[src/rtl/decoder_sequencer.sv]
// -----------------------------------------------------------------------------
// decoder_sequencer
//
// Registered 1-of-N decoder with three ways of moving the active output.
// It is used for digit/row strobing and channel select.
//   DIRECT : the active output is set from a loaded address.
//   STEP   : the active output advances by one on every clock that step is high.
//   SCAN   : the active output advances automatically once every DIV enabled
//            clocks.
//   HOLD   : the active index is frozen.
//
// z is registered from the next-state index, so z and idx change on the same
// edge.
//
// Parameters
//   SEL_W      width of sel/idx (2 <= NUM_OUT <= 2**SEL_W)
//   NUM_OUT    number of decoded outputs; idx wraps NUM_OUT-1 -> 0
//   DIV        SCAN prescale, one advance per DIV enabled clocks (DIV >= 1)
//   ACTIVE_LOW 1 = z asserted low / inactive high (idx, wrap unaffected)
//
// Ports
//   clk    in   rising-edge clock
//   reset  in   synchronous active-high reset, highest priority
//   en     in   1 = z driven; 0 = z inactive and all state held
//   mode   in   00 DIRECT, 01 STEP, 10 SCAN, 11 HOLD
//   sel    in   DIRECT address, taken when load = 1 and sel < NUM_OUT
//   load   in   DIRECT load strobe
//   step   in   STEP advance level (no edge detection)
//   z      out  registered one-hot decode of idx
//   idx    out  current active index
//   wrap   out  one-cycle pulse on the edge where idx wraps NUM_OUT-1 -> 0
// -----------------------------------------------------------------------------
module decoder_sequencer #(
  parameter int SEL_W      = 3,
  parameter int NUM_OUT    = 8,
  parameter int DIV        = 4,
  parameter bit ACTIVE_LOW = 1'b0
) (
  input  logic               clk,
  input  logic               reset,
  input  logic               en,
  input  logic [1:0]         mode,
  input  logic [SEL_W-1:0]   sel,
  input  logic               load,
  input  logic               step,
  output logic [NUM_OUT-1:0] z,
  output logic [SEL_W-1:0]   idx,
  output logic               wrap
);

  typedef enum logic [1:0] {
    MODE_DIRECT = 2'b00,
    MODE_STEP   = 2'b01,
    MODE_SCAN   = 2'b10,
    MODE_HOLD   = 2'b11
  } mode_e;

  // The prescaler needs at least one bit even when DIV = 1.
  localparam int PRE_W = (DIV > 1) ? $clog2(DIV) : 1;

  localparam logic [SEL_W-1:0]   IDX_LAST = SEL_W'(NUM_OUT - 1);
  localparam logic [SEL_W:0]     SEL_LIM  = (SEL_W + 1)'(NUM_OUT);
  localparam logic [PRE_W-1:0]   PRE_LAST = PRE_W'(DIV - 1);
  localparam logic [NUM_OUT-1:0] Z_IDLE   = ACTIVE_LOW ? '1 : '0;

  mode_e              mode_s;
  logic [SEL_W-1:0]   idx_d,  idx_q;
  logic [PRE_W-1:0]   pre_d,  pre_q;
  logic               wrap_d, wrap_q;
  logic [NUM_OUT-1:0] z_d,    z_q;
  logic [SEL_W-1:0]   idx_inc;
  logic               idx_at_last;

  assign mode_s = mode_e'(mode);

  // Shared advance path for STEP and SCAN: wrap back to 0 after NUM_OUT-1.
  assign idx_at_last = (idx_q == IDX_LAST);
  assign idx_inc     = idx_at_last ? '0 : idx_q + 1'b1;

  // NOTE: every signal written here gets a default first, so no path can leave
  // one unassigned and infer a latch.
  always_comb begin
    idx_d  = idx_q;
    pre_d  = pre_q;
    wrap_d = 1'b0;

    if (en) begin
      // The prescaler only runs in SCAN; leaving SCAN restarts it at 0.
      pre_d = '0;
      unique case (mode_s)
        MODE_DIRECT: begin
          // Out-of-range addresses are dropped rather than aliased.
          if (load && ({1'b0, sel} < SEL_LIM)) begin
            idx_d = sel;
          end
        end
        MODE_STEP: begin
          if (step) begin
            idx_d  = idx_inc;
            wrap_d = idx_at_last;
          end
        end
        MODE_SCAN: begin
          if (pre_q == PRE_LAST) begin
            idx_d  = idx_inc;
            wrap_d = idx_at_last;
          end else begin
            pre_d = pre_q + 1'b1;
          end
        end
        MODE_HOLD: begin
          idx_d = idx_q;
        end
      endcase
    end

    // Decode the next-state index so z lines up with idx on the same edge.
    z_d = '0;
    for (int i = 0; i < NUM_OUT; i++) begin
      z_d[i] = en && (idx_d == SEL_W'(i));
    end
    if (ACTIVE_LOW) begin
      z_d = ~z_d;
    end
  end

  // NOTE: sequential state uses non-blocking assignments so all flops sample
  // their _d values from the same point in time.
  always_ff @(posedge clk) begin
    if (reset) begin
      idx_q  <= '0;
      pre_q  <= '0;
      wrap_q <= 1'b0;
      z_q    <= Z_IDLE;
    end else begin
      idx_q  <= idx_d;
      pre_q  <= pre_d;
      wrap_q <= wrap_d;
      z_q    <= z_d;
    end
  end

  assign z    = z_q;
  assign idx  = idx_q;
  assign wrap = wrap_q;

endmodule

[config.mk]
export PLATFORM = asap7
export DESIGN_NAME = decoder_sequencer
export DESIGN_NICKNAME = d
export VERILOG_FILES = /design/src/rtl/decoder_sequencer.sv
export SDC_FILE = /design/constraint.sdc
export NUM_CORES = 1
export LEC_CHECK = 0
export ABC_AREA = 0
export BUFFER_PORTS_ARGS = -buffer_cell BUFx2_ASAP7_75t_R
export CAP_MARGIN = 20
export CORE_MARGIN = 3
export CORE_UTILIZATION = 47
export CORNER = TC
export DETAILED_ROUTE_END_ITERATION = 6
export PLACE_DENSITY = 0.76
export SYNTH_ARGS = -nofsm -noshare
export SYNTH_HDL_FRONTEND = slang
export SYNTH_SLANG_ARGS = --single-unit
[constraint.sdc]
# times in ps, capacitances in fF
create_clock -name clk -period 270 [get_ports clk]
set_input_delay 81 -clock clk [delete_from_list [all_inputs] [get_ports clk]]
set_output_delay 81 -clock clk [all_outputs]
set_load 1 [all_outputs]
==> results of run 1 <==
## per-layer routing
| metal | vias to the layer above | global-route usage [%] |
|---|---|---|
| M2 | 441 | 4.46 |
| M5 | 0 | 1.30 |
| M3 | 40 | 5.03 |
| M6 | 0 | 0 |
| M7 | - | 0 |
| M1 | 381 | - |
| M4 | 7 | 1.95 |
## cells in the final DEF (no fill, tap or decap), drive strengths merged
master / instances
OAI21: 1
AOI22: 1
OA31: 1
XNOR2: 2
OA211: 4
AO31: 1
NOR3: 2
AOI21: 1
OR2: 1
AND5: 4
NOR2: 3
INV: 22
AND2: 2
OR4: 5
AND3: 8
AO22: 1
DFFHQN: 14
NAND2: 5
BUF: 39
AO21: 2
OA21: 4
OR3: 2
AND4: 2
## flip-flops by register name (all words and copies together) (netlist names)
register,cells
z,8
idx,3
pre_q,2
wrap,1
## logic make-up (layout without fill, tap and decap cells)
group,after synthesis,in the layout,share of synthesized area (%)
xor gates and xnor gates,2,2,2.91
DFF,14,14,37.0
AOI/OAI and AO/OA,16,16,18.3
buffers and inverters,24,61,10.8
and+or+nand+nor,34,34,31.0
## worst min-delay path by stage
stage,slack [ps],endpoint,cells past startpoint
3_3_place_gp,73,idx[2],2
4_1_cts,75,idx[2],2
2_1_floorplan,70,idx[2],2
6_report,73,idx[2],2
5_1_grt,77,idx[2],2
3_5_place_dp,74,idx[2],2
## worst max-delay path, stage by stage (launching register included)
cell and delay (ps):
DFFHQNx1 68, OR4x2 50, XNOR2x2 30, AND2x2 22, OR3x1 28, AND5x1 44
## metrics by stage
| stage | instances | setup slack (ps) | hold WS (ps) |
|---|---|---|---|
| 6_report | 161 | 13.6 | 73.1 |
| 5_1_grt | 161 | 6.36 | 76.8 |
| 4_1_cts | 161 | 13.2 | 74.5 |
| 3_5_place_dp | 157 | -23.5 | 73.9 |
| 3_3_place_gp | 157 | -20.2 | 73.2 |
| 2_1_floorplan | 90 | -5.63 | 70.4 |
## final cells by class
| class | count | area, um2 | share of cell area, % |
|---|---|---|---|
| Multi-Input combinational cell | 52 | 5.74 | 38.3 |
| Sequential cell | 14 | 4.08 | 27.2 |
| Timing Repair Buffer | 35 | 2.87 | 19.1 |
| Inverter | 22 | 0.977 | 6.51 |
| Clock buffer | 4 | 0.335 | 2.24 |
| Tap cell | 34 | 0.991 | 6.61 |
## where the power goes
group,switching [mW],total (mW),internal (mW)
clock,0.0189,0.0370,0.0181
combinational,0.0129,0.0263,0.0135
sequential,0.00165,0.0651,0.0634
total,0.0334,0.128,0.0950
==> impl_metrics.py, run 1 <==
metrics = {
    "setup_path": {
        "cp.required_ps": 299,
        "cp-startpoint": "idx[0]",
        "crit_end": "z[2]",
        "critical_path_arrival_ps": 286,
        "regToRegEndpoint": "z[2]",
        "r2r_start": "idx[0]",
        "crit_fanout": 5,
        "crit_type": "reg2reg",
        "endpoint_kind": "flip-flop",
        "startpoint_type": "flip-flop",
        "r2r_cells": 5,
        "reg2reg_slack_ps": 14,
    },
    "floorplanning": {
        "core_area_um2": 22.1,
        "die_w_um": 10.8,
        "pin_count": 22,
        "start_util_pct": 50.0,
        "num_rows": 17,
        "die-area_um2": 118,
        "die_h_um": 10.8,
    },
    "placed_design": {
        "gp_congestion": 0.499,
        "place.port_buffers": 21,
        "dpl.hpwl_um": 224,
        "placed_area_um2": 14.7,
    },
    "timing": {
        "max_freq_ghz": 3.90,
        "setup_tns_ps": 0,
        "finalMaxSlewViolations": 0,
        "finClkSkew_ps": 3.16,
        "rsz0062_at_grt": "false",
        "finalHoldViolations": 0,
        "period_needed_ps": 256,
        "max_slew_margin_pct": 82.2,
        "finalCritPeriodShare_pct": 95.0,
        "worst_pin_slew_ps": 56.9,
        "setup_viol": 0,
    },
    "drt": {
        "wl_m3_um": 114,
        "wl_m4_um": 36,
        "drtIter0Drc": 5,
        "vias_per_cell": 5.40,
        "drt.antenna.violating_nets": 0,
        "m2_length_um": 87,
        "routed_wl_um": 248,
        "dr.pass1.iters": 4,
        "vias": 869,
        "post_drt_wl_per_cell_um": 1.54,
        "drc_errors": 0,
        "top_layer_used": "M5",
    },
    "clocking": {
        "clockRootBuffer": "BUFx2",
        "cts_tree": "done",
        "cts_buffer_depth": 2,
        "clock-sinks": 14,
        "hold_buffers": 0,
        "htreeDepth": 1,
        "clock_latency_ps": 42,
        "post-cts-setup-buffer-count": 0,
        "cts_made_buffers": 3,
        "clk_pin_slew_ps": 25,
        "ctsResizeCount": 0,
    },
    "yosys": {
        "syn-num-nets": 100,
        "synthFlopType": "DFFHQNx1",
        "yosys-top-cells-area": "DFFHQNx1, INVx1, AND3x1, AND5x1, OA211x2",
        "syn_area_um2": 11.0,
        "synth_largest_area_cell": "DFFHQNx1",
        "postSynthAreaPerCell_um2": 0.122,
        "yosysMostFrequentCell": "INVx1",
        "synthDistinctLibCells": 27,
        "syn_inst": 90,
        "yosysWarnings": 1,
        "ys_top_cells_by_count": "INVx1, DFFHQNx1, AND3x1, NAND2x1",
        "yosysSeqAreaShare_pct": 37.0,
        "ys_ff_latch": 14,
        "ys_async_sr_fraction_pct": 0,
        "yosysTopAreaCellShare_pct": 37.0,
    },
    "global_route": {
        "grt_usage_pct": 2.59,
        "grt_overflow": 0,
        "grt_max_degree": 10,
        "grt_pass1_vias": 886,
        "grt_pass1_wl_um": 398,
    },
    "finish": {
        "fillCellCount": 129,
        "final_area_um2": 15.0,
        "nets": 138,
        "n_antenna_cell": 0,
        "area_growth_pct": 36.1,
        "drive_above_1_share_pct": 47.2,
        "utilization_pct": 68.0,
    },
    "min_path": {
        "min_from": "idx[2]",
        "hold_path.class": "reg2reg",
    },
    "power_and_ir_drop": {
        "total_power_mw": 0.128,
        "p_per_area_nw_per_um2": 8560,
        "leakage_nw": 13.8,
        "ir_drop_mv": 3.71,
    },
    "job": {
        "cap_violations": 0,
    },
    "run_status": {
        "status": "complete, no violations",
    },
}
Note: power is estimated with default switching activity, not from simulation.
==> run 2, diff against run 1 <==
--- a/config.mk
+++ b/config.mk
@@ -9,10 +9,10 @@
 export BUFFER_PORTS_ARGS = -buffer_cell BUFx2_ASAP7_75t_R
 export CAP_MARGIN = 20
 export CORE_MARGIN = 3
-export CORE_UTILIZATION = 47
+export CORE_UTILIZATION = 56
 export CORNER = TC
 export DETAILED_ROUTE_END_ITERATION = 6
-export PLACE_DENSITY = 0.76
+export PLACE_DENSITY = 0.84
 export SYNTH_ARGS = -nofsm -noshare
 export SYNTH_HDL_FRONTEND = slang
 export SYNTH_SLANG_ARGS = --single-unit
==> constraint.sdc (replaced) <==
# times in ps, capacitances in fF
create_clock -name clk -period 299 [get_ports clk]
set_input_delay 89.7 -clock clk [delete_from_list [all_inputs] [get_ports clk]]
set_output_delay 89.7 -clock clk [all_outputs]
set_load 1 [all_outputs]
==> run 2 against run 1 <==
  * Global-route usage rose by 0.20 points
  * Worst setup slack improved by 18 ps
  * Clock-buffer cell count is the same
  * Power is 11% lower
  * Sequential share of layout area is 1.4 points higher
  * Critical path type is now reg2out
  * Critical endpoint is now idx[0]
  * Largest cell class unchanged
==> impl_metrics.py, run 2 (same netlist as run 1, synthesis figures left out) <==
metrics = {
    "run_status": {
        "status": "complete, no violations",
    },
    "timing": {
        "setup_viol": 0,
        "finClkSkew_ps": 2.91,
        "max_slew_margin_pct": 79.8,
        "max_freq_ghz": 3.74,
        "finalHoldViolations": 0,
        "finalMaxSlewViolations": 0,
        "finalCritPeriodShare_pct": 89.5,
        "rsz0062_at_grt": "false",
        "worst_pin_slew_ps": 64.6,
        "holdWs_ps": 74.7,
        "period_needed_ps": 268,
    },
    "clocking": {
        "cts_made_buffers": 3,
        "clock_latency_ps": 42,
        "clk_pin_slew_ps": 25,
        "cts_buffer_depth": 2,
        "clockRootBuffer": "BUFx2",
        "htreeDepth": 1,
        "cts_tree": "done",
        "ctsResizeCount": 0,
        "post-cts-setup-buffer-count": 0,
        "hold_buffers": 0,
        "clock-sinks": 14,
    },
    "finish": {
        "mostFrequentLayoutCells": "BUFx2, INVx1, DFFHQNx1",
        "fillCellCount": 103,
        "area_growth_pct": 29.2,
        "seq_area_um2": 4.08,
        "largest_register_ffs": 8,
        "utilization_pct": 80.4,
        "drive_above_1_share_pct": 44.6,
        "final_common_cell": "BUFx2",
        "multi_input_area_um2": 5.74,
        "final_area_um2": 14.2,
        "nets": 132,
        "n_antenna_cell": 0,
    },
    "placed_design": {
        "dpl.hpwl_um": 218,
        "gp_congestion": 0.544,
        "placed_area_um2": 13.9,
        "place.port_buffers": 21,
    },
    "floorplanning": {
        "pin_count": 22,
        "die_h_um": 10.4,
        "core_area_um2": 17.7,
        "num_rows": 15,
        "die-area_um2": 109,
        "die_w_um": 10.4,
        "start_util_pct": 62.2,
    },
    "drt": {
        "drc_errors": 0,
        "vias": 839,
        "post_drt_wl_per_cell_um": 1.63,
        "vias_per_cell": 5.56,
        "drt.antenna.violating_nets": 0,
        "dr.pass1.iters": 2,
        "routed_wl_um": 246,
        "drtIter0Drc": 8,
    },
    "job": {
        "cap_violations": 0,
    },
    "setup_path": {
        "critical_path_arrival_ps": 178,
        "slowest_delay_ps": 78,
        "cp_slowest_cell": "DFFHQNx1",
        "endpoint_kind": "output port",
        "cp.required_ps": 209,
        "crit_type": "reg2out",
        "startpoint_type": "flip-flop",
        "worstPathCellList": "INVx1, BUFx2",
        "crit_fanout": 7,
        "critical-path-top-delay-family": "flip-flops",
        "worst-path-buf-inv": 2,
    },
    "global_route": {
        "grt_usage_pct": 2.79,
        "grt_overflow": 0,
        "grt_pass1_wl_um": 386,
        "grt_pass1_vias": 863,
        "grt_max_degree": 10,
    },
    "power_and_ir_drop": {
        "ir_drop_mv": 2.57,
        "leakage_nw": 12.8,
        "p_per_area_nw_per_um2": 7990,
    },
    "min_path": {
        "hold_path.class": "reg2reg",
    },
}
[run 2: cell types whose count changed in the layout (fill, tap and decap cells not counted)]
cell / before / now
BUFx3: 12 / 8
BUFx6f: 2 / 0
[run 2: through the flow]
step / std cells / setup TNS [ps] / power, mW / setup slack (ps)
2_1_floorplan: 90 / 0 / 0.0752 / 8.89
3_3_place_gp: 147 / -6.70 / 0.0821 / -1.86
3_5_place_dp: 147 / -17.7 / 0.0824 / -4.85
4_1_cts: 151 / 0 / 0.114 / 30.7
5_1_grt: 151 / 0 / 0.117 / 24.4
6_report: 151 / 0 / 0.114 / 31.5
[run 2: worst reg2reg max path: stages, from the launching register on]
cell	delay, ps
DFFHQNx1	78
OR4x2	54
XNOR2x2	30
AND2x2	22
OR3x1	27
AND5x1	44
[run 2: path summary, 6_finish.rpt]
check | endpoint | cells past startpoint | slack, ps | start
min reg2reg | idx[2] | 2 | 75 | idx[2]
max | idx[0] | 2 | 31 | idx[0]
min | idx[2] | 2 | 75 | idx[2]
max reg2reg | z[3] | 5 | 32 | idx[0]
[run 2: layer usage]
metal  wire length, um  track usage (%)  vias up
M5                  15             1.99        0
M2                  86             4.57      426
M3                 103             5.13       36
M7                   0                0        -
M6                   0                0        0
M4                  40             2.19        8
M1                   -                -      369
[run 2: layout make-up]
type                            instances  share of cell area [%]
Clock buffer                            4                    2.35
Inverter                               22                    6.86
Multi-Input combinational cell         52                    40.3
Sequential cell                        14                    28.7
Tap cell                               30                    6.14
Timing Repair Buffer                   29                    15.7
[run 2: where the power goes]
group	switching [mW]	leakage, nW	internal [mW]
clock	0.0174	0.341	0.0164
combinational	0.0108	9.34	0.0102
sequential	0.00175	3.09	0.0573
